This run uses the IHP SG13G2 PDK with a modified .lib file. The gates' delay, capacitance and power values were changed, so the results differ from those of the original IHP SG13G2. The other PDK files (.lef, .gds, wire RC) are unchanged.

`src/rtl/hamming_secded_serial_decoder.sv`:
```
// Serial Hamming / SECDED decoder: collects one codeword bit per accepted cycle,
// corrects single errors, flags uncorrectable ones and keeps saturating error counts.
module hamming_secded_serial_decoder #(
    parameter int DATA_W = 4,
    parameter int SECDED = 1,
    parameter int CNT_W  = 8,
    localparam int P   = (DATA_W <= 1)  ? 2 :
                         (DATA_W <= 4)  ? 3 :
                         (DATA_W <= 11) ? 4 :
                         (DATA_W <= 26) ? 5 : 6,
    localparam int N_H = DATA_W + P,
    localparam int N   = N_H + SECDED
) (
    input  logic              clk,
    input  logic              rst_n,
    input  logic              ena,
    input  logic              frame_clr,
    input  logic              in_valid,
    input  logic              in_bit,
    output logic              in_ready,
    output logic              out_valid,
    input  logic              out_ready,
    output logic [DATA_W-1:0] out_data,
    output logic              out_corrected,
    output logic              out_uncorrectable,
    output logic [P:0]        err_pos,
    output logic [CNT_W-1:0]  corr_cnt,
    output logic [CNT_W-1:0]  uerr_cnt,
    input  logic              cnt_clr
);

    localparam int IDX_W = $clog2(N + 1);
    localparam logic [IDX_W-1:0] LAST_IDX = IDX_W'(N - 1);

    typedef enum logic [1:0] {COLLECT, CHECK, HOLD} state_t;

    state_t             state;
    logic [IDX_W-1:0]   idx;
    logic [N-1:0]       cw;

    logic [P-1:0]       syn;
    logic               par;
    logic [N_H-1:0]     fixed;
    logic [DATA_W-1:0]  dec_data;
    logic               dec_corr;
    logic               dec_uncorr;
    logic [P:0]         dec_pos;
    int                 k;

    function automatic logic [CNT_W-1:0] sat_next(input logic [CNT_W-1:0] cur,
                                                  input logic inc, input logic clr);
        if (clr)
            return CNT_W'(inc);
        if (inc && (cur != '1))
            return cur + CNT_W'(1);
        return cur;
    endfunction

    assign in_ready = ena && (state == COLLECT);

    // Syndrome, overall parity and classification of the stored codeword.
    // A syndrome beyond N_H can only come from a shortened code and is never a single error.
    always_comb begin
        syn        = '0;
        par        = ^cw;
        fixed      = cw[N_H-1:0];
        dec_corr   = 1'b0;
        dec_uncorr = 1'b0;
        dec_pos    = '0;
        dec_data   = '0;
        k          = 0;
        for (int p = 1; p <= N_H; p++) begin
            if (cw[p-1])
                syn ^= P'(p);
        end
        if (SECDED != 0) begin
            if (syn == '0) begin
                if (par) begin
                    dec_corr = 1'b1;
                    dec_pos  = (P+1)'(N_H + 1);
                end
            end else if (par && (int'(syn) <= N_H)) begin
                dec_corr = 1'b1;
                dec_pos  = {1'b0, syn};
            end else begin
                dec_uncorr = 1'b1;
            end
        end else if (syn != '0) begin
            if (int'(syn) <= N_H) begin
                dec_corr = 1'b1;
                dec_pos  = {1'b0, syn};
            end else begin
                dec_uncorr = 1'b1;
            end
        end
        if (dec_corr && (syn != '0))
            fixed[int'(syn) - 1] = ~fixed[int'(syn) - 1];
        for (int p = 1; p <= N_H; p++) begin
            if ((p & (p - 1)) != 0) begin
                dec_data[k] = fixed[p-1];
                k = k + 1;
            end
        end
    end

    // Frame FSM; everything, including the counters, freezes while ena is low.
    always_ff @(posedge clk or negedge rst_n) begin
        if (!rst_n) begin
            state             <= COLLECT;
            idx               <= '0;
            cw                <= '0;
            out_valid         <= 1'b0;
            out_data          <= '0;
            out_corrected     <= 1'b0;
            out_uncorrectable <= 1'b0;
            err_pos           <= '0;
            corr_cnt          <= '0;
            uerr_cnt          <= '0;
        end else if (ena) begin
            corr_cnt <= sat_next(corr_cnt, (state == CHECK) && dec_corr, cnt_clr);
            uerr_cnt <= sat_next(uerr_cnt, (state == CHECK) && dec_uncorr, cnt_clr);
            case (state)
                COLLECT: begin
                    if (frame_clr) begin
                        idx <= '0;
                        cw  <= '0;
                    end else if (in_valid) begin
                        cw[idx] <= in_bit;
                        idx     <= idx + IDX_W'(1);
                        if (idx == LAST_IDX)
                            state <= CHECK;
                    end
                end
                CHECK: begin
                    out_data          <= dec_data;
                    out_corrected     <= dec_corr;
                    out_uncorrectable <= dec_uncorr;
                    err_pos           <= dec_pos;
                    out_valid         <= 1'b1;
                    state             <= HOLD;
                end
                HOLD: begin
                    if (out_ready) begin
                        out_valid <= 1'b0;
                        idx       <= '0;
                        state     <= COLLECT;
                    end
                end
                default: state <= COLLECT;
            endcase
        end
    end

endmodule

```
`config.mk`:
```
export PLATFORM = ihp-sg13g2
export DESIGN_NAME = hamming_secded_serial_decoder
export DESIGN_NICKNAME = d
export VERILOG_FILES = /design/src/rtl/hamming_secded_serial_decoder.sv
export SDC_FILE = /design/constraint.sdc
export NUM_CORES = 1
export LEC_CHECK = 0
export BUFFER_PORTS_ARGS = -buffer_cell sg13g2_buf_2
export CORE_ASPECT_RATIO = 0.9
export CORE_MARGIN = 24
export CORE_UTILIZATION = 52
export CTS_CLUSTER_DIAMETER = 80
export DETAILED_ROUTE_END_ITERATION = 6
export LIB_FILES = /design/modified/sg13g2_stdcell_typ_1p20V_25C.lib
export PLACE_DENSITY = 0.85
export SYNTH_ARGS = -nofsm -noshare
export SYNTH_HDL_FRONTEND = slang
export SYNTH_SLANG_ARGS = --single-unit
```
`constraint.sdc`:
```
create_clock -name clk -period 1.35 [get_ports clk]
set_clock_uncertainty 0.2 [all_clocks]
set_input_delay 0.27 -clock clk [delete_from_list [all_inputs] [get_ports clk]]
set_output_delay 0.27 -clock clk [all_outputs]
set_load 0.01 [all_outputs]
```
`ihp-sg13g2_excerpts/config.mk`:
```
# Some lines of ihp-sg13g2/config.mk
# A value set with ?= is a default, which the design's own settings replace.
export DONT_USE_CELLS += \
sg13g2_lgcp_1 \
sg13g2_sighold \
sg13g2_slgcp_1 \
sg13g2_dfrbp_2
export IO_PLACER_V ?= Metal2
export IO_PLACER_H ?= Metal3
export MIN_ROUTING_LAYER    ?= Metal2
export MAX_ROUTING_LAYER    ?= Metal5
```
`ihp-sg13g2_excerpts/tech.lef`:
```
# Some lines of ihp-sg13g2/lef/sg13g2_tech.lef
LAYER Metal2
  TYPE ROUTING ;
  DIRECTION VERTICAL ;
  PITCH 0.48 ;
  WIDTH 0.20 ;
END Metal2
LAYER Metal3
  TYPE ROUTING ;
  DIRECTION HORIZONTAL ;
  PITCH 0.42 ;
  WIDTH 0.20 ;
END Metal3
LAYER Metal4
  TYPE ROUTING ;
  DIRECTION VERTICAL ;
  PITCH 0.48 ;
  WIDTH 0.20 ;
END Metal4
LAYER Metal5
  TYPE ROUTING ;
  DIRECTION HORIZONTAL ;
  PITCH 0.42 ;
  WIDTH 0.20 ;
END Metal5
# Some lines of ihp-sg13g2/lef/sg13g2_stdcell.lef
SITE CoreSite
  CLASS CORE ;
  SIZE 0.48 BY 3.78 ;
END CoreSite
```
`ihp-sg13g2_excerpts/setRC.tcl`:
```
# Some lines of ihp-sg13g2/setRC.tcl
# Resistance in kohm and capacitance in pF, per um of wire. Final timing uses extracted values instead.
set_layer_rc -layer Metal2 -resistance 2.53519E-03 -capacitance 1.69121E-04
set_layer_rc -layer Metal3 -resistance 1.54329E-03 -capacitance 1.82832E-04
set_layer_rc -layer Metal4 -resistance 6.31424E-04 -capacitance 1.66454E-04
set_layer_rc -layer Metal5 -resistance 6.84051E-04 -capacitance 8.57431E-05
set_wire_rc -signal -resistance 2.07259E-03 -capacitance 1.73072E-04
set_wire_rc -clock -resistance 2.48603E-03 -capacitance 1.44812E-04
```
`ihp-sg13g2_excerpts/modified/cells.lib`:
```
/* modified .lib: these are not the original PDK's values */
/* Excerpt of the modified library that the flow read. It holds, for a selection of cell families,
   the type with the most instances after synthesis of run 1. It also covers part of the worst setup
   path after synthesis of run 1. Delay tables are given for some arcs of that path, cut to the rows
   and columns near its slews and loads. Further tables are examples, with their first few index
   points only. Other cells, attributes and tables are omitted. */
/* /design/modified/sg13g2_stdcell_typ_1p20V_25C.lib (modified) */
library (sg13g2_stdcell_typ_1p20V_25C) {
  delay_model : table_lookup;
  capacitive_load_unit (1,pf);
  leakage_power_unit : "1pW";
  time_unit : "1ns";
  voltage_unit : "1V";
  nom_voltage : 1.2;
  power_lut_template (POWER_7x7ds1) {
    variable_1 : input_transition_time;
    variable_2 : total_output_net_capacitance;
  }
  lu_table_template (TIMING_DELAY_7x7ds1) {
    variable_1 : input_net_transition;
    variable_2 : total_output_net_capacitance;
  }
  power_lut_template (passive_POWER_7x1ds1) {
    variable_1 : input_transition_time;
  }
  cell (sg13g2_a21oi_1) {
    area : 9.072;
    cell_leakage_power : 95.0159;
    pin (Y) {
      direction : "output";
      function : "!((A1*A2)+B1)";
      timing () {
        related_pin : "A1";
        timing_sense : negative_unate;
        timing_type : combinational;
        cell_rise (TIMING_DELAY_7x7ds1) {
          index_1 ("0.0186, 0.0966");
          index_2 ("0.001, 0.0234, 0.039");
          values ( \
            "0.0487866, 0.185851, 0.279485", \
            "0.0755537, 0.219608, 0.313684" \
          );
        }
      }
    }
    pin (A1) {
      direction : "input";
      capacitance : 0.00340573;
      rise_capacitance : 0.00337409;
      fall_capacitance : 0.00343737;
    }
    pin (A2) {
      direction : "input";
      capacitance : 0.00344592;
      rise_capacitance : 0.00349828;
      fall_capacitance : 0.00339357;
    }
    pin (B1) {
      direction : "input";
      capacitance : 0.00325247;
      rise_capacitance : 0.00333214;
      fall_capacitance : 0.0031728;
    }
  }
  cell (sg13g2_and2_1) {
    area : 9.072;
    cell_leakage_power : 158.251;
    pin (X) {
      direction : "output";
      function : "(A*B)";
    }
    pin (A) {
      direction : "input";
      capacitance : 0.00284767;
      rise_capacitance : 0.00284969;
      fall_capacitance : 0.00284563;
    }
    pin (B) {
      direction : "input";
      capacitance : 0.00284045;
      rise_capacitance : 0.00290024;
      fall_capacitance : 0.00278067;
    }
  }
  cell (sg13g2_and3_1) {
    area : 12.7008;
    pin (X) {
      direction : "output";
      function : "(A*B*C)";
      timing () {
        related_pin : "A";
        timing_sense : positive_unate;
        timing_type : combinational;
        cell_fall (TIMING_DELAY_7x7ds1) {
          index_1 ("0.0186, 0.0966, 0.174");
          index_2 ("0.001, 0.0234, 0.039");
          values ( \
            "0.0458516, 0.0891936, 0.115793", \
            "0.0722352, 0.116696, 0.143374", \
            "0.0891495, 0.134875, 0.161651" \
          );
        }
      }
    }
    pin (A) {
      direction : "input";
      capacitance : 0.00284001;
      rise_capacitance : 0.00283203;
      fall_capacitance : 0.00284797;
    }
    pin (B) {
      direction : "input";
      capacitance : 0.00281614;
      rise_capacitance : 0.00286331;
      fall_capacitance : 0.00276896;
    }
    pin (C) {
      direction : "input";
      capacitance : 0.00282518;
      rise_capacitance : 0.0028858;
      fall_capacitance : 0.00276455;
    }
  }
  cell (sg13g2_buf_1) {
    area : 7.2576;
    cell_leakage_power : 104.801;
    pin (X) {
      direction : "output";
      function : "A";
    }
    pin (A) {
      direction : "input";
      capacitance : 0.00194652;
      rise_capacitance : 0.00197175;
      fall_capacitance : 0.00192128;
    }
  }
  cell (sg13g2_buf_16) {
    area : 45.36;
    pin (X) {
      direction : "output";
      function : "A";
      timing () {
        related_pin : "A";
        timing_sense : positive_unate;
        timing_type : combinational;
        cell_rise (TIMING_DELAY_7x7ds1) {
          index_1 ("0.0186, 0.0966, 0.174");
          index_2 ("0.001, 0.3744, 0.624");
          values ( \
            "0.0520517, 0.120846, 0.161823", \
            "0.0870573, 0.156962, 0.197852", \
            "0.109764, 0.181543, 0.222252" \
          );
        }
      }
    }
    pin (A) {
      direction : "input";
      capacitance : 0.0146629;
      rise_capacitance : 0.0149088;
      fall_capacitance : 0.014417;
    }
  }
  cell (sg13g2_dfrbpq_1) {
    area : 48.9888;
    cell_leakage_power : 587.093;
    pin (Q) {
      direction : "output";
      function : "IQ";
      timing () {
        related_pin : "CLK";
        timing_sense : non_unate;
        timing_type : rising_edge;
        cell_rise (TIMING_DELAY_7x7ds1) {
          index_1 ("0.0186, 0.0966");
          index_2 ("0.001, 0.0234");
          values ( \
            "0.109418, 0.155089", \
            "0.135718, 0.181791" \
          );
        }
      }
    }
    pin (CLK) {
      direction : "input";
      capacitance : 0.00265889;
      rise_capacitance : 0.00285058;
      fall_capacitance : 0.00243526;
      internal_power () {
        rise_power (passive_POWER_7x1ds1) {
          index_1 ("0.0186, 0.0966, 0.174");
          values ( \
            "0.00961072, 0.00927463, 0.0092976" \
          );
        }
      }
    }
    pin (D) {
      direction : "input";
      capacitance : 0.00136284;
      rise_capacitance : 0.00135315;
      fall_capacitance : 0.00137253;
    }
    pin (RESET_B) {
      direction : "input";
      capacitance : 0.00488319;
      rise_capacitance : 0.00489273;
      fall_capacitance : 0.00487524;
    }
    ff (IQ,IQN) {
      clear : "RESET_B'";
      clocked_on : "CLK";
      next_state : "D";
    }
  }
  cell (sg13g2_inv_1) {
    area : 5.4432;
    cell_leakage_power : 73.7137;
    pin (Y) {
      direction : "output";
      function : "!(A)";
      timing () {
        related_pin : "A";
        timing_sense : negative_unate;
        timing_type : combinational;
        cell_rise (TIMING_DELAY_7x7ds1) {
          index_1 ("0.0186, 0.0966, 0.174");
          index_2 ("0.001, 0.0234, 0.039");
          values ( \
            "0.0197421, 0.081501, 0.123012", \
            "0.0382401, 0.122284, 0.165448", \
            "0.0474809, 0.154589, 0.202788" \
          );
        }
      }
    }
    pin (A) {
      direction : "input";
      capacitance : 0.00289612;
      rise_capacitance : 0.00294839;
      fall_capacitance : 0.00284387;
    }
  }
  cell (sg13g2_mux2_1) {
    area : 18.144;
    cell_leakage_power : 192.144;
    pin (X) {
      direction : "output";
      function : "(!S*A0)+(S*A1)";
      timing () {
        related_pin : "A0";
        timing_sense : positive_unate;
        timing_type : combinational;
        cell_rise (TIMING_DELAY_7x7ds1) {
          index_1 ("0.0186, 0.0966");
          index_2 ("0.001, 0.0234");
          values ( \
            "0.0552114, 0.104564", \
            "0.0800298, 0.129615" \
          );
        }
      }
    }
    pin (A0) {
      direction : "input";
      capacitance : 0.00272494;
      rise_capacitance : 0.00276655;
      fall_capacitance : 0.00268332;
    }
    pin (A1) {
      direction : "input";
      capacitance : 0.00282692;
      rise_capacitance : 0.00286836;
      fall_capacitance : 0.00278547;
    }
    pin (S) {
      direction : "input";
      capacitance : 0.0049493;
      rise_capacitance : 0.00499466;
      fall_capacitance : 0.00490395;
    }
  }
  cell (sg13g2_nand2_1) {
    area : 7.2576;
    cell_leakage_power : 103.994;
    pin (Y) {
      direction : "output";
      function : "!(A*B)";
    }
    pin (A) {
      direction : "input";
      capacitance : 0.00346312;
      rise_capacitance : 0.00351317;
      fall_capacitance : 0.00341306;
    }
    pin (B) {
      direction : "input";
      capacitance : 0.00357374;
      rise_capacitance : 0.00371524;
      fall_capacitance : 0.00343224;
    }
  }
  cell (sg13g2_nand4_1) {
    area : 10.8864;
    pin (Y) {
      direction : "output";
      function : "!(A*B*C*D)";
      timing () {
        related_pin : "D";
        timing_sense : negative_unate;
        timing_type : combinational;
        cell_fall (TIMING_DELAY_7x7ds1) {
          index_1 ("0.0966, 0.174, 0.3294");
          index_2 ("0.001, 0.0234");
          values ( \
            "0.091387, 0.243587", \
            "0.10626, 0.263286", \
            "0.128092, 0.297373" \
          );
        }
      }
    }
    pin (A) {
      direction : "input";
      capacitance : 0.00344524;
      rise_capacitance : 0.00348296;
      fall_capacitance : 0.0034075;
    }
    pin (B) {
      direction : "input";
      capacitance : 0.00361241;
      rise_capacitance : 0.00372838;
      fall_capacitance : 0.00349643;
    }
    pin (C) {
      direction : "input";
      capacitance : 0.00363488;
      rise_capacitance : 0.0037661;
      fall_capacitance : 0.00350366;
    }
    pin (D) {
      direction : "input";
      capacitance : 0.00359921;
      rise_capacitance : 0.00374552;
      fall_capacitance : 0.0034529;
    }
  }
  cell (sg13g2_nor2_1) {
    area : 7.2576;
    cell_leakage_power : 63.8511;
    pin (Y) {
      direction : "output";
      function : "!(A+B)";
    }
    pin (A) {
      direction : "input";
      capacitance : 0.00243254;
      rise_capacitance : 0.00240974;
      fall_capacitance : 0.00245534;
    }
    pin (B) {
      direction : "input";
      capacitance : 0.00233525;
      rise_capacitance : 0.00239422;
      fall_capacitance : 0.00227627;
    }
  }
  cell (sg13g2_nor4_2) {
    area : 21.7728;
    pin (Y) {
      direction : "output";
      function : "!(A+B+C+D)";
      timing () {
        related_pin : "A";
        timing_sense : negative_unate;
        timing_type : combinational;
        cell_rise (TIMING_DELAY_7x7ds1) {
          index_1 ("0.0186, 0.0966");
          index_2 ("0.001, 0.0468");
          values ( \
            "0.102308, 0.355225", \
            "0.125727, 0.37915" \
          );
        }
      }
    }
    pin (A) {
      direction : "input";
      capacitance : 0.0046071;
      rise_capacitance : 0.00455388;
      fall_capacitance : 0.00466032;
    }
    pin (B) {
      direction : "input";
      capacitance : 0.00457373;
      rise_capacitance : 0.00455985;
      fall_capacitance : 0.0045876;
    }
    pin (C) {
      direction : "input";
      capacitance : 0.00453765;
      rise_capacitance : 0.00456012;
      fall_capacitance : 0.00451518;
    }
    pin (D) {
      direction : "input";
      capacitance : 0.00442718;
      rise_capacitance : 0.00457494;
      fall_capacitance : 0.00427941;
    }
  }
  cell (sg13g2_o21ai_1) {
    area : 9.072;
    cell_leakage_power : 129.173;
    pin (Y) {
      direction : "output";
      function : "!((A1+A2)*B1)";
      timing () {
        related_pin : "A1";
        timing_sense : negative_unate;
        timing_type : combinational;
        cell_rise (TIMING_DELAY_7x7ds1) {
          index_1 ("0.0186, 0.0966, 0.174");
          index_2 ("0.001, 0.0234");
          values ( \
            "0.0561469, 0.187847", \
            "0.0800926, 0.215067", \
            "0.0956626, 0.238363" \
          );
        }
      }
      internal_power () {
        related_pin : "B1";
        rise_power (POWER_7x7ds1) {
          index_1 ("0.0186, 0.0966");
          index_2 ("0.001, 0.0234, 0.039");
          values ( \
            "0.00184697, 0.00240706, 0.00239875", \
            "0.00167971, 0.00214965, 0.00219215" \
          );
        }
      }
    }
    pin (A1) {
      direction : "input";
      capacitance : 0.00262981;
      rise_capacitance : 0.00270206;
      fall_capacitance : 0.00255756;
    }
    pin (A2) {
      direction : "input";
      capacitance : 0.00260567;
      rise_capacitance : 0.00275148;
      fall_capacitance : 0.00245985;
    }
    pin (B1) {
      direction : "input";
      capacitance : 0.00250351;
      rise_capacitance : 0.0025737;
      fall_capacitance : 0.00243332;
    }
  }
  cell (sg13g2_or2_1) {
    area : 9.072;
    cell_leakage_power : 87.3202;
    pin (X) {
      direction : "output";
      function : "(A+B)";
      timing () {
        related_pin : "A";
        timing_sense : positive_unate;
        timing_type : combinational;
        cell_rise (TIMING_DELAY_7x7ds1) {
          index_1 ("0.0186, 0.0966, 0.174");
          index_2 ("0.001, 0.0234");
          values ( \
            "0.047348, 0.102766", \
            "0.0785655, 0.134424", \
            "0.0986975, 0.155286" \
          );
        }
      }
    }
    pin (A) {
      direction : "input";
      capacitance : 0.00278969;
      rise_capacitance : 0.00277901;
      fall_capacitance : 0.00280035;
    }
    pin (B) {
      direction : "input";
      capacitance : 0.00259575;
      rise_capacitance : 0.00265432;
      fall_capacitance : 0.00253716;
    }
  }
  cell (sg13g2_xnor2_1) {
    area : 14.5152;
    cell_leakage_power : 149.971;
    pin (Y) {
      direction : "output";
      function : "!(A^B)";
      timing () {
        related_pin : "B";
        timing_sense : non_unate;
        timing_type : combinational;
        cell_rise (TIMING_DELAY_7x7ds1) {
          index_1 ("0.0186, 0.0966, 0.174");
          index_2 ("0.001, 0.0234, 0.039");
          values ( \
            "0.0339408, 0.129751, 0.194568", \
            "0.0543162, 0.155681, 0.220706", \
            "0.0670947, 0.180358, 0.246081" \
          );
        }
      }
      internal_power () {
        related_pin : "B";
        rise_power (POWER_7x7ds1) {
          index_1 ("0.0186, 0.0966, 0.174");
          index_2 ("0.001, 0.0234, 0.039");
          values ( \
            "0.0100229, 0.00998122, 0.00975382", \
            "0.00959801, 0.00979665, 0.00974838", \
            "0.00960504, 0.00981422, 0.00974493" \
          );
        }
      }
    }
    pin (A) {
      direction : "input";
      capacitance : 0.00590288;
      rise_capacitance : 0.00593773;
      fall_capacitance : 0.00586803;
    }
    pin (B) {
      direction : "input";
      capacitance : 0.00534273;
      rise_capacitance : 0.00536509;
      fall_capacitance : 0.00532036;
    }
  }
  cell (sg13g2_xor2_1) {
    area : 14.5152;
    pin (X) {
      direction : "output";
      function : "(A^B)";
      timing () {
        related_pin : "A";
        timing_sense : non_unate;
        timing_type : combinational;
        cell_fall (TIMING_DELAY_7x7ds1) {
          index_1 ("0.0966, 0.174");
          index_2 ("0.001, 0.0234");
          values ( \
            "0.0527792, 0.12698", \
            "0.0664763, 0.150242" \
          );
        }
      }
    }
    pin (A) {
      direction : "input";
      capacitance : 0.00603253;
      rise_capacitance : 0.00610433;
      fall_capacitance : 0.00596072;
    }
    pin (B) {
      direction : "input";
      capacitance : 0.00539239;
      rise_capacitance : 0.00547761;
      fall_capacitance : 0.00530717;
    }
  }
}
```
The following results are with the modified .lib, not the original.
### Word level (Yosys, flattened, before mapping)

Cells that the tools add are included.

| storage, ports and cells | value |
|---|---|
| register bits | 41 |
| output and inout port bits | 28 |
| word-level logic and storage cells | 111 |

| cells by class | value |
|---|---|
| add/sub/neg operators | 4 |
| mux-type cells | 52 |
| eq/ne operators | 10 |
| reductions and logical operators | 24 |
| order comparisons | 4 |
| bitwise gates (word level) | 7 |

Operators with widths:

| cell | count |
|---|---|
| two-way mux 8 bit | 10 |
| two-way mux 4 bit | 5 |
| two-way mux 1 bit | 17 |
| adder 8 x 1 -> 8 bit, second input constant | 2 |
| inequality test 8 bit, second input constant | 2 |
| two-way mux 3 bit | 5 |
| two-way mux 2 bit | 6 |
| nonzero test 2 bit | 5 |
| bitwise mux 8 bit | 1 |
| >= comparator 4 x 1 -> 1 bit, second input constant | 2 |
| logical AND 1 bit | 8 |
| case mux 4 bit (2 select lines) | 1 |
| parity 8 bit | 1 |
| bitwise mux 7 bit | 1 |
| two-way mux 7 bit | 1 |
| demux 1 bit (select 3 bit) | 2 |
| inequality test 2 bit, second input constant | 3 |
| inverter 2 bit | 3 |
| case mux 2 bit (3 select lines) | 1 |
| AND reduction 2 bit | 3 |
| AND reduction 3 bit | 2 |
| < comparator 4 x 5 -> 1 bit, second input constant | 1 |
| AND reduction 5 bit | 1 |
| adder 4 x 1 -> 4 bit, second input constant | 1 |
| other kinds (16) | 17 |

### Depth between registers and ports, before layout

Gate-level depths: netlist of run 1.

| depth | value |
|---|---|
| depth after elaboration | 20 |
| mapped depth | 7 |

### Least setup slack after synthesis of run 1

No wires, ideal clock.

| path | value |
|---|---|
| path type | register to register |
| from | register cw[6] |
| to | register uerr_cnt[0] |
| required time | 1.069 ns |
| path slack | 0.072 ns |
| setup time | 0.081 ns |
| stages on the path, launching flop included | 8 |
| period minus slack after synthesis | 1.278 ns |
| arrival | 0.997 ns |
| cells stage by stage | dfrbpq_1 buf_16 xnor2_1 xnor2_1 xor2_1 nor4_2 nand4_1 and3_1 |

| between the ends | value |
|---|---|
| longest elaborated chain between the ends | 10 |
| elaborated cells on any way between the ends | 16 |

RTL lines:

| item | RTL line | text |
|---|---|---|
| start, declared | 39 | `logic [N-1:0] cw;` |
| start signal, assigned by index | 128 | `cw[idx] <= in_bit;` |
| parity 8 bit or two-way mux 3 bit (tied branches) | 65, 73 |  |
| two-way mux 1 bit or zero test 3 bit (tied branches) | 82, 77 |  |
| two-way mux 1 bit (*) | 77 | `if (syn == '0) begin` |
| logical AND 1 bit (*) | 121 | `uerr_cnt <= sat_next(uerr_cnt, (state == CHECK) && dec_uncorr, cnt_clr);` |
| logical AND 1 bit | 54 | `if (inc && (cur != '1))` |
| two-way mux 1 bit (2 in series) | 54 |  |
| two-way mux 1 bit | 119 | `end else if (ena) begin` |
| nonzero test 2 bit (no line) | n/a |  |
| AND reduction 2 bit (no line) | n/a |  |
| end signal, assigned | 121 |  |
| end, declared | 28 | `output logic [CNT_W-1:0] uerr_cnt,` |

Every way passes the cells marked *; elsewhere a longest branch is shown, timed or not. The select of a mux whose other input is x is not followed.
A chain may end at the register's enable or synchronous reset.

### Worst setup path after layout of run 1

| path | value |
|---|---|
| from | register cw[6] |
| to | register uerr_cnt[4] |

| between the ends | value |
|---|---|
| longest elaborated chain between the ends | 10 |
| elaborated cells on any way between the ends | 15 |

RTL lines:

| item | RTL line |
|---|---|
| parity 8 bit or two-way mux 3 bit (tied branches) | 65, 73 |
| two-way mux 1 bit or zero test 3 bit (tied branches) | 82, 77 |
| two-way mux 1 bit (*) | 77 |
| logical AND 1 bit (*) | 121 |
| logical AND 1 bit (*) | 54 |
| two-way mux 1 bit (2 in series) | 54 |
| two-way mux 1 bit | 119 |
| nonzero test 2 bit (no line) | n/a |
| AND reduction 2 bit (no line) | n/a |

Marks and branches as above.

### The excerpt's cells in the synthesized netlist of run 1

Instances and area:

| cell type | count | area of all instances (sq um) |
|---|---|---|
| dfrbpq_1 | 41 | 2008.5 |
| o21ai_1 | 39 | 353.8 |
| nand2_1 | 29 | 210.5 |
| a21oi_1 | 20 | 181.4 |
| nor2_1 | 18 | 130.6 |
| xnor2_1 | 17 | 246.8 |
| inv_1 | 15 | 81.6 |
| buf_1 | 8 | 58.1 |
| mux2_1 | 5 | 90.7 |
| xor2_1 | 5 | 72.6 |
| nor4_2 | 4 | 87.1 |
| and2_1 | 4 | 36.3 |
| nand4_1 | 3 | 32.7 |
| or2_1 | 3 | 27.2 |
| and3_1 | 2 | 25.4 |
| buf_16 | 1 | 45.4 |
| types not in the excerpt (18) | 76 | 823.3 |
| all cells | 290 | 4512.0 |

### Worst setup path after synthesis of run 1, arc by arc

No wires, ideal clock.

| launch | value |
|---|---|
| path type | register to register |
| launch clock arrival | 0.0000 ns |

Arc by arc:

| cell type | timing arc | transitions | input slew (ns) | fanout | load (pF) | arc delay (ns) |
|---|---|---|---|---|---|---|
| dfrbpq_1 | CLK to Q | rise to rise | 0.0000 | 1 | 0.0149 | 0.1314 |
| buf_16 | A to X | rise to rise | 0.0494 | 10 | 0.0378 | 0.0727 |
| xnor2_1 | B to Y | rise to rise | 0.0230 | 5 | 0.0240 | 0.1338 |
| xnor2_1 | B to Y | rise to rise | 0.1619 | 4 | 0.0183 | 0.1510 |
| xor2_1 | A to X | rise to fall | 0.1382 | 4 | 0.0164 | 0.1148 |
| nor4_2 | A to Y | fall to rise | 0.0932 | 5 | 0.0163 | 0.2091 |
| nand4_1 | D to Y | rise to fall | 0.1837 | 1 | 0.0028 | 0.1206 |
| and3_1 | A to X | fall to fall | 0.0681 | 1 | 0.0014 | 0.0633 |

| at the end point | value |
|---|---|
| arrival | 0.9968 ns |
| required time | 1.0691 ns |
| path slack | 0.0723 ns |

The following results are with the modified .lib, not the original.
==> results of run 1 <==
[Yosys cell counts]
master    instances
and2_1            4
buf_2             3
xnor2_1          17
nor2_1           18
or3_2             1
nor3_1           11
inv_1            15
a221oi_1          5
buf_8             1
or2_1             3
nand3_1          10
nor2_2            2
nor4_1            4
nand2_1          29
nand4_1           3
nor4_2            4
or3_1             1
buf_16            1
and4_1            3
o21ai_1          39
and3_1            2
a22oi_1          11
buf_1             8
nand3b_1          1
nand2b_1         10
nor3_2            1
dfrbpq_1         41
xor2_1            5
nor2b_1           6
mux2_1            5
a21oi_2           1
a21oi_1          20
a21o_1            4
buf_4             1
[sequential cells by signal, indices dropped and copies added (netlist names), 2 cells and up]
name,flops
state,2
uerr_cnt,8
cw,8
err_pos,4
corr_cnt,8
idx,4
out_data,4
[worst paths after layout]
| path | startpoint | endpoint | cells after the start |
|---|---|---|---|
| min | err_pos[0] | err_pos[0] | 2 |
| max reg2reg | cw[6] | uerr_cnt[4] | 8 |
| max | cw[6] | uerr_cnt[4] | 8 |
| min reg2reg | err_pos[0] | err_pos[0] | 2 |
| max in group asynchronous | rst_n | out_data[3] | 3 |
| min in group asynchronous | rst_n | state[0] | 1 |
[layout by cell type, fill, tap and decap left out]
cell type | Yosys | layout
o21ai_1 | 39 | 39
nor3_1 | 11 | 9
buf_4 | 1 | 9
a21oi_2 | 1 | 1
or3_1 | 1 | 1
nor4_1 | 4 | 4
or3_2 | 1 | 1
buf_2 | 3 | 39
and3_1 | 2 | 2
nand2_1 | 29 | 29
mux2_1 | 5 | 5
and4_1 | 3 | 3
buf_1 | 8 | 45
a21o_1 | 4 | 4
xnor2_1 | 17 | 17
a22oi_1 | 11 | 11
nand3_1 | 10 | 10
or2_1 | 3 | 3
nand2b_1 | 10 | 10
and2_1 | 4 | 4
xor2_1 | 5 | 5
inv_1 | 15 | 22
nand3b_1 | 1 | 1
nor2_2 | 2 | 2
nor4_2 | 4 | 4
dfrbpq_1 | 41 | 40
nor3_2 | 1 | 3
a21oi_1 | 20 | 20
nor2b_1 | 6 | 6
nand4_1 | 3 | 3
nor2_1 | 18 | 18
dfrbpq_2 | 0 | 1
a221oi_1 | 5 | 5
[cell families (layout without fill, tap and decap cells)]
logic type | Yosys count | after routing | synth area share [%]
buf+inv | 29 | 115 | 5.55
compound gates | 80 | 80 | 17.6
xor+xnor | 22 | 22 | 7.08
simple gates | 113 | 113 | 23.3
flops | 41 | 41 | 44.5
mux | 5 | 5 | 2.01
[critical path: stages (launching register included)]
cell	delay, ps
dfrbpq_1	180
xnor2_1	130
xnor2_1	130
xor2_1	140
buf_1	90
nor4_2	140
buf_1	110
a22oi_1	60
nand2b_1	50
[per-stage QoR]
| stage | utilization, % | hold slack, ps | std cells | cell area, µm² | total power (W) |
|---|---|---|---|---|---|
| detailed placement | 60.5 | -2.20 | 347 | 4920 | 0.00179 |
| floorplan | - | -6.33 | 290 | 4510 | 0.00171 |
| finish | 64.0 | 4.58 | 376 | 5210 | 0.00233 |
| CTS | 62.5 | 5.64 | 363 | 5090 | 0.00232 |
| global placement | 60.5 | -4.94 | 347 | 4920 | 0.00178 |
| global route | 64.0 | 22.2 | 376 | 5210 | 0.00242 |
[power by group]
group | internal, W | switching (W)
Combinational | 0.000133 | 0.000185
Clock | 0.000258 | 0.000280
Sequential | 0.00145 | 0.0000177
[repair_timing]
| action | in CTS | in global routing |
|---|---|---|
| gates resized for setup | 0 | 4 |
| endpoints found under the setup margin | 1 | 11 |
| setup buffers | 0 | 13 |
| pin swaps | 1 | 8 |
[per-layer routing]
metal / GRT usage (%) / wire length [µm] / vias up / share of wire, %
Metal1: - / - / 1224 / -
Metal2: 14.5 / 4510 / 1035 / 52
Metal3: 9.15 / 3790 / 57 / 44
Metal4: 0.571 / 312 / 0 / 3.6
Metal5: 0 / 0 / - / 0
[cell type report]
type,count,area [µm²]
clock inverter,7,38.1
multi-input combinational,220,2270
inverter,15,81.6
timing repair buffer,84,680
sequential,41,2010
clock buffer,9,131
fill,436,2930
==> summary.txt, run 1 <==
Run status = finished clean
Synthesis-to-finish area growth = 15.4%
Pin count of the biggest net entering global routing = 9
Maxcap violations = 0
Final-report hold violation count = 0
Drt total wl = 8.61 mm
GRT Residual Overflow = 0
Final worst slack = 19.8 ps
Final Setup Violations = 0
Worst-Skew Late Latency = 200 ps
Root Buffer = buf_4
Synthesized flop and latch total = 41
Final nets = 379
Residual DRC = 0
First-pass GRT wire length = 13.4 mm
Initial Util = 55.4%
Setup crit end kind = flop
Slew @ Worst Pin = 231 ps
Vias = 2316
DP Worst Slack = 19.6 ps
Post-cts hold buffer count = 0
Share of layout cells above drive strength 1 = 16.0%
Tcrit/Tclk final = 98.5%
Worst-path clk slew = 40 ps
Max-fanout violation count = 0
Die Span X = 146 µm
Crit Path Category = flop to flop
H-tree levels = 3
Power per cell area = 447 mW/mm²
Vias per cell = 6.16
Synthesized area per cell = 15.6 µm²
Synth Net Count = 298
Crit-path max FO = 6
Syn Inst Count = 290
Ant. Diodes = 0
TritonRoute pass-1 iters = 4
Wirelength per Cell = 22.9 µm
Critical Path RT = 1270 ps
Slew Viols, Final = 0
Synthesized area = 0.00451 mm²
Initial drt markers = 131
WP data arrival = 1250 ps
Synth area leader = dfrbpq_1
CTS tree = done
Buffers on Ports = 35
Final TNS setup = 0 ps
CTS sink count = 41
Remaining antenna violation count after routing = 0
Critical Path Source Type = flop
Setup slack, reg-to-reg = 20 ps
Fmax = 0.752 GHz
Num rows = 22
RSZ-0062 raised after global routing = true
Core area = 0.00814 mm²
Placer Congestion = 0.498
Top-area cell type share of the netlist area = 44.5%
P_leak = 156 nW
Peak supply drop = 0.00384 V
IO Count = 36
CTS max path bufs = 2
Area contributors post-synth = dfrbpq_1 45%, o21ai_1 7.8%, xnor2_1 5.5%, nand2_1 4.7%, a21oi_1 4.0%
Warnings, synthesis = 1
Hold Crit Class = flop to flop
Initial antenna violation count = 0
Post-route minimum period = 1330 ps
Count of cell types in the netlist = 34
Die height = 136 µm
Number of global-route vias before repair = 2274
Relative slew slack = 90.8%
Num CTS Buffers = 9
Die ar. = 0.0199 mm²
HPWL Detailed = 6.65 mm
Seq/Total Area, Yosys = 44.5%
Number of tapcells = 0
Total GRT Usage = 5.85%
No activity file was read; power rests on OpenSTA's default activity.
==> inputs of run 2 (changes only) <==
--- a/config.mk
+++ b/config.mk
@@ -5,6 +5,7 @@
 export SDC_FILE = /design/constraint.sdc
 export NUM_CORES = 1
 export LEC_CHECK = 0
+export ABC_AREA = 1
 export BUFFER_PORTS_ARGS = -buffer_cell sg13g2_buf_2
 export CORE_ASPECT_RATIO = 0.9
 export CORE_MARGIN = 24
@@ -12,7 +13,7 @@
 export CTS_CLUSTER_DIAMETER = 80
 export DETAILED_ROUTE_END_ITERATION = 6
 export LIB_FILES = /design/modified/sg13g2_stdcell_typ_1p20V_25C.lib
-export PLACE_DENSITY = 0.85
+export PLACE_DENSITY = 0.86
 export SYNTH_ARGS = -nofsm -noshare
 export SYNTH_HDL_FRONTEND = slang
 export SYNTH_SLANG_ARGS = --single-unit
The following results are with the modified .lib, not the original.
==> run 2 against run 1 <==
Compared with the run above: sequential power increased by 22%; critical path depth increased by 3; area after synthesis decreased by 6.0%; critical endpoint is now out_data[2]; combinational power increased to 3.5 times the previous value; die area decreased by 4.0%; global-route usage about the same; non-clock buffer count decreased by 4; clock power decreased by 1%; hold slack improved by 6.1 ps; sequential cell count unchanged; core utilization increased by 0.15 points; cell count increased by 4.5%; highest routed layer unchanged.
==> summary.txt, run 2 <==
Min Hold Slack = 10.7 ps (+6.14 ps)
P_leak = 153 nW (-1.6%)
Num CTS Buffers = 9 (unchanged)
Warnings, synthesis = 1 (unchanged)
Metal3 WL = 3.57 mm (-5.9%)
Placer Congestion = 0.482 (-3.3%)
Final TNS setup = 0 ps (unchanged)
Wirelength per Cell = 20.4 µm (-11%)
Buffers on Ports = 35 (unchanged)
Die Span X = 143 µm (-2.1%)
Hold EP = err_pos[1]
Remaining antenna violation count after routing = 0 (unchanged)
First-pass GRT wire length = 12.5 mm (-6.7%)
Initial antenna violation count = 0 (unchanged)
Commonest non-fill, non-tap cell in the layout = nand2_1
Synthesis-to-finish area growth = 19.5%
Count of cell types in the netlist = 20 (-41%)
Hold Crit Class = flop to flop
Fmax = 0.775 GHz (+3.1%)
Number of global-route vias before repair = 2068 (-9.1%)
Setup slack, reg-to-reg = 60 ps (+40 ps)
Metal4 wire len = 241 µm (-23%)
Pin count of the biggest net entering global routing = 9 (unchanged)
Post-cts hold buffer count = 0 (unchanged)
Ant. Diodes = 0 (unchanged)
Depth of the worst register-to-register path = 11 (+3)
Seq/Total Area, Yosys = 47.4% (+2.9 points)
FILL cells = 421 (-3.4%)
Power per cell area = 677 mW/mm² (+52%)
WL Metal2 = 4.20 mm (-6.8%)
Final Core Density = 64.1% (+0.15 points)
Placed inst area = 0.00469 mm² (-4.8%)
Tcrit/Tclk final = 95.6% (-2.9 points)
Clock network fraction of design power = 15.5% (-7.6 points)
Vias = 2163 (-6.6%)
Most frequent cells in the layout = 63 x nand2_1, 44 x inv_1, 40 x buf_2, 40 x buf_1, 36 x dfrbpq_1
Crit-path max FO = 6 (unchanged)
Min-delay src = err_pos[1]
Critical Path RT = 1270 ps (about the same)
Seq pwr share = 52.3% (-11 points)
Share of layout cells above drive strength 1 = 17.0% (+1.1 points)
Total GRT Usage = 5.84% (-0.0089 points)
Peak supply drop = 0.00584 V (+52%)
GRT Residual Overflow = 0 (unchanged)
RSZ-0062 raised after global routing = true
Maxcap violations = 0 (unchanged)
IO Count = 36 (unchanged)
Final Setup Violations = 0 (unchanged)
Critical Path Source Type = flop
Residual DRC = 0 (unchanged)
Largest registers = corr_cnt x8, cw x8, uerr_cnt x8
H-tree levels = 3 (unchanged)
Num rows = 22 (unchanged)
TritonRoute pass-1 iters = 4 (unchanged)
Root Buffer = buf_4
Synthesized area = 0.00424 mm² (-6.0%)
Drt total wl = 8.01 mm (-7.0%)
Initial drt markers = 188 (+44%)
Post-synth top cells = 63 x nand2_1, 41 x dfrbpq_1, 39 x inv_1, 33 x nor2_1, 28 x o21ai_1
Syn Inst Count = 303 (+4.5%)
Power share of the combinational group = 32.2% (+19 points)
Number of tapcells = 0 (unchanged)
Die ar. = 0.0191 mm² (-4.0%)
Run status = finished clean
Synthesized area per cell = 14.0 µm² (-10%)
Relative slew slack = 91.1% (+0.27 points)
Vias per cell = 5.50 (-11%)
R2R Path End = out_data[2]
Hold Crit Depth = 2 (unchanged)
Top-area cell type share of the netlist area = 47.4% (+2.9 points)
Max-fanout violation count = 0 (unchanged)
CTS sink count = 41 (unchanged)
WP data arrival = 1210 ps (-40 ps)
Most common cell in the netlist = nand2_1
Synth Net Count = 311 (+4.4%)
Post-route minimum period = 1290 ps (-39.6 ps)
HPWL Detailed = 6.16 mm (-7.4%)
Synthesized flop and latch total = 41 (unchanged)
Area contributors post-synth = dfrbpq_1 47%, nand2_1 11%, xnor2_1 7.5%, o21ai_1 6.0%, nor2_1 5.6%
Worst Setup SP = cw[2]
Setup crit end kind = flop
Crit Path Category = flop to flop
Design area = 0.00507 mm² (-2.7%)
Final nets = 396 (+4.5%)
CTS tree = done
Post-synth top flop = dfrbpq_1
Psw = 0.000963 W (+100%)
Internal power = 0.00247 W (+34%)
Synth area leader = dfrbpq_1
Die height = 134 µm (-2.0%)
Final-report hold violation count = 0 (unchanged)
Worst-Skew Late Latency = 200 ps (about the same)
Worst-path clk slew = 40 ps (about the same)
Switching Fraction = 28.0% (+7.3 points)
Slew Viols, Final = 0 (unchanged)
Initial Util = 53.7% (-1.8 points)
Slew @ Worst Pin = 224 ps (-6.66 ps)
Core area = 0.00790 mm² (-2.9%)
R2R Path Start = cw[2]
CTS max path bufs = 2 (unchanged)
[run 2: cell count changes after synthesis, moves of 7 or more]
cell,previous run,this run
a21oi_1,20,13
a22oi_1,11,0
nand2b_1,10,1
nor2_1,18,33
inv_1,15,39
o21ai_1,39,28
nand2_1,29,63
[run 2: cells by family after synthesis]
group,count (synthesis),share of synthesized area [%]
AOI/OAI and AO/OA,47,10.6
buffers and inverters,46,6.29
xor gates and xnor gates,24,8.22
DFF,41,47.4
and+or+nand+nor,145,27.6
[run 2: per-layer routing]
layer   share of wire, %  vias up  GRT usage [%]
Metal5                 0        -              0
Metal4               3.0        0          0.145
Metal3                45       49           9.45
Metal2                52      936           14.3
Metal1                 -     1178              -
[run 2: how the worst max path moves through the flow]
stage | endpoint | slack (ps) | cells after the start
floorplan | cw[2] | 110 | 6
global placement | uerr_cnt[0] | 60 | 9
detailed placement | uerr_cnt[1] | 5 | 9
CTS | uerr_cnt[1] | 10 | 9
global route | uerr_cnt[3] | -30 | 9
finish | out_data[2] | 60 | 11
[run 2: area by class of cell]
type,instances,area (µm²),area share (%)
multi-input combinational,216,2000,39.5
clock inverter,7,38.1,0.752
timing repair buffer,80,653,12.9
inverter,40,227,4.48
clock buffer,9,131,2.58
sequential,41,2020,39.8
[run 2: critical path: stages, from the launching register on]
cell and delay [ps]:
dfrbpq_2 140, xnor2_1 80, xnor2_1 130, xnor2_1 210
nand2_1 110, nand2_1 50, nand2_1 50, nand2_1 40
nand2_1 90, nand2_1 50, nand2_1 40, nand2_1 30
[run 2: power by group through the flow]
stage               registers [W]  clock network [W]  logic (W)
floorplan                 0.00181                  0   0.000652
global placement          0.00180                  0   0.000943
detailed placement        0.00181                  0   0.000969
CTS                       0.00180           0.000550   0.000988
global route              0.00181           0.000608    0.00124
finish                    0.00180           0.000531    0.00111
[run 2: per-stage QoR]
step	cells	setup WS (ps)	power [W]
after floorplan	303	115	0.00246
after detailed placement	355	4.90	0.00278
after global placement	355	56.4	0.00275
after global routing	393	-25.3	0.00366
after CTS	374	10.6	0.00333
final	393	59.4	0.00343
[run 2: repair_timing]
| item | 4_1_cts | 5_1_grt |
|---|---|---|
| setup endpoints to repair | 8 | 18 |
| gates resized for setup | 1 | 13 |
| pin swaps | 2 | 12 |
| hold endpoints to repair | 0 | 0 |
| setup buffers | 3 | 19 |
==> inputs of run 3 (changes only) <==
--- a/config.mk
+++ b/config.mk
@@ -8,7 +8,7 @@
 export ABC_AREA = 1
 export BUFFER_PORTS_ARGS = -buffer_cell sg13g2_buf_2
 export CORE_ASPECT_RATIO = 0.9
-export CORE_MARGIN = 24
+export CORE_MARGIN = 22
 export CORE_UTILIZATION = 52
 export CTS_CLUSTER_DIAMETER = 80
 export DETAILED_ROUTE_END_ITERATION = 6
The following results are with the modified .lib, not the original.
==> run 3 against run 2 <==
Compared with the run above: combinational power shrank 4%; routed wire length grew 3.5%; sequential share of layout area grew 0.55 points; via count shrank 0.23%; first-iteration DRC count shrank 18%; clock power grew 2%; hold slack is essentially flat; design area shrank 1.5%; non-clock buffer count shrank 11.
==> summary.txt, run 3 (synthesis gave the netlist of run 2 again) <==
CTS sink count = 41 (unchanged)
Max-fanout violation count = 0 (unchanged)
Setup crit end kind = flop
Die height = 130 µm (-3.0%)
IO Count = 36 (unchanged)
Commonest non-fill, non-tap cell in the layout = nand2_1
WL Metal2 = 4.54 mm (+8.2%)
Ant. Diodes = 0 (unchanged)
Number of tapcells = 0 (unchanged)
R2R Path Start = cw[6]
Total GRT Usage = 6.47% (+0.64 points)
Final-report hold violation count = 0 (unchanged)
Metal4 wire len = 268 µm (+11%)
Share of layout cells above drive strength 1 = 17.8% (+0.75 points)
Residual DRC = 0 (unchanged)
Peak supply drop = 0.00840 V (+44%)
Die ar. = 0.0180 mm² (-5.7%)
CTS tree = done
FILL cells = 429 (+1.9%)
Pin count of the biggest net entering global routing = 9 (unchanged)
Number of global-route vias before repair = 2150 (+4.0%)
Crit Path Category = flop to flop
Final Core Density = 63.1% (-0.99 points)
Final worst slack = 28.0 ps (-31.4 ps)
Slowest cell delay on critical path = 160 ps (-50 ps)
Core area = 0.00790 mm² (unchanged)
Power share of the combinational group = 31.4% (-0.8 points)
Wirelength per Cell = 21.7 µm (+6.5%)
Seq pwr share = 52.8% (+0.5 points)
Num CTS Buffers = 9 (unchanged)
Most frequent CP cell = xnor2_1
Relative slew slack = 90.4% (-0.62 points)
Remaining antenna violation count after routing = 0 (unchanged)
Worst path bufs/invs = 0 (unchanged)
Worst-Skew Late Latency = 210 ps (about the same)
Cell breakdown of the critical path = xnor2_1 > xnor2_1 > xnor2_1 > nand3_1 > o21ai_1 > nand2_2 > nand2_1 > nand2_1
HPWL Detailed = 6.42 mm (+4.2%)
Total power draw = 0.00341 W (-0.75%)
Post-cts hold buffer count = 0 (unchanged)
Fmax = 0.756 GHz (-2.4%)
Metal3 WL = 3.48 mm (-2.5%)
Worst-path clk slew = 40 ps (about the same)
DP Worst Slack = 13.6 ps (+8.74 ps)
Most frequent cells in the layout = 59 x nand2_1, 43 x inv_1, 40 x buf_2
Vias per cell = 5.65 (+2.6%)
First-pass GRT wire length = 13.1 mm (+5.1%)
TritonRoute pass-1 iters = 4 (unchanged)
Hold Crit Class = flop to flop
Run status = finished clean
CTS max path bufs = 2 (unchanged)
Power per cell area = 683 mW/mm² (+0.80%)
Min-delay src = err_pos[2]
Crit-path leading delay family = simple AND/OR/NAND/NOR gates
Internal power = 0.00243 W (-1.4%)
Slew Viols, Final = 0 (unchanged)
RSZ-0062 raised after global routing = true
Critical Path Source Type = flop
Slowest CP cell = dfrbpq_1
Initial Util = 53.7% (unchanged)
Initial drt markers = 155 (-18%)
Critical Path RT = 1280 ps (about the same)
Clock network fraction of design power = 15.8% (+0.3 points)
Root Buffer = buf_4
Final nets = 385 (-2.8%)
Vias = 2158 (-0.23%)
Initial antenna violation count = 0 (unchanged)
Synthesis-to-finish area growth = 17.7%
Num rows = 22 (unchanged)
Crit-path max FO = 8 (+2)
Slew @ Worst Pin = 240 ps (+15.6 ps)
Drt total wl = 8.29 mm (+3.5%)
P_leak = 154 nW (+0.69%)
Maxcap violations = 0 (unchanged)
Worst Setup SP = cw[6]
WP data arrival = 1250 ps (+40 ps)
Final Setup Violations = 0 (unchanged)
Post-route minimum period = 1320 ps (+31.4 ps)
Die Span X = 139 µm (-2.8%)
Sequential Area = 0.00201 mm² (-0.18%)
Switching Fraction = 28.5% (+0.50 points)
Largest registers = corr_cnt x8, cw x8, uerr_cnt x8
Placer Congestion = 0.512 (+6.3%)
Tcrit/Tclk final = 97.9% (+2.3 points)
H-tree levels = 3 (unchanged)
GRT Residual Overflow = 0 (unchanged)
Area of the multi-input gates = 0.00200 mm² (+0.18%)
Psw = 0.000973 W (+1.0%)
Buffers on Ports = 35 (unchanged)
-- run 3: changes by cell type in the layout (fill, tap and decap cells not counted) --
cell      change
buf_1        -11
nand2_1       -4
nand2_2       +4
dfrbpq_1      +2
dfrbpq_2      -2
inv_1         -1
inv_2         +1
nor2_1        +1
nor2_2        -1
nor3_1        +1
nor3_2        -1
-- run 3: area by class of cell --
cell class                 count  share of cell area [%]
clock inverter                 7                   0.764
multi-input combinational    216                    40.2
inverter                      40                    4.58
sequential                    41                    40.4
clock buffer                   9                    2.62
timing repair buffer          69                    11.5
-- run 3: metrics by stage --
step / std cells / hold WS (ps) / TNS (ps) / instance area, µm²
CTS: 375 / 9.97 / 0 / 4880
global route: 382 / 24.6 / -468 / 4990
global placement: 357 / -0.530 / 0 / 4700
floorplan: 303 / -3.04 / 0 / 4240
finish: 382 / 10.3 / 0 / 4990
detailed placement: 357 / 1.52 / 0 / 4700
-- run 3: final timing paths --
| check | end | slack (ps) | cells after the start |
|---|---|---|---|
| setup / recovery | uerr_cnt[6] | 30 | 8 |
| hold / removal | err_pos[2] | 10 | 2 |
| setup reg to reg | uerr_cnt[6] | 30 | 8 |
| hold reg to reg | err_pos[2] | 10 | 2 |
| max in group asynchronous | uerr_cnt[2] | 570 | 3 |
| min in group asynchronous | idx[1] | 50 | 1 |
-- run 3: repair_timing --
item	in CTS	in global routing
setup endpoints to repair	9	16
pin swaps	3	12
gates resized for setup	0	18
setup buffers	2	7
-- run 3: worst reg2reg max path: stages (launching register included) --
cell and delay (ps):
dfrbpq_1 160, xnor2_1 120, xnor2_1 100, xnor2_1 120
nand3_1 150, o21ai_1 140, nand2_2 150, nand2_1 60
nand2_1 30
-- run 3: per-layer routing --
layer	global-route usage, %	part of all wire (%)
Metal5	0	0
Metal4	0	3.2
Metal2	16.8	55
Metal3	9.92	42
-- run 3: power by group through the flow --
stage,registers (W),logic [W],clock network (W)
global placement,0.00181,0.000955,0
global route,0.00182,0.00119,0.000608
floorplan,0.00181,0.000652,0
detailed placement,0.00182,0.000986,0
finish,0.00180,0.00107,0.000539
CTS,0.00180,0.000996,0.000553
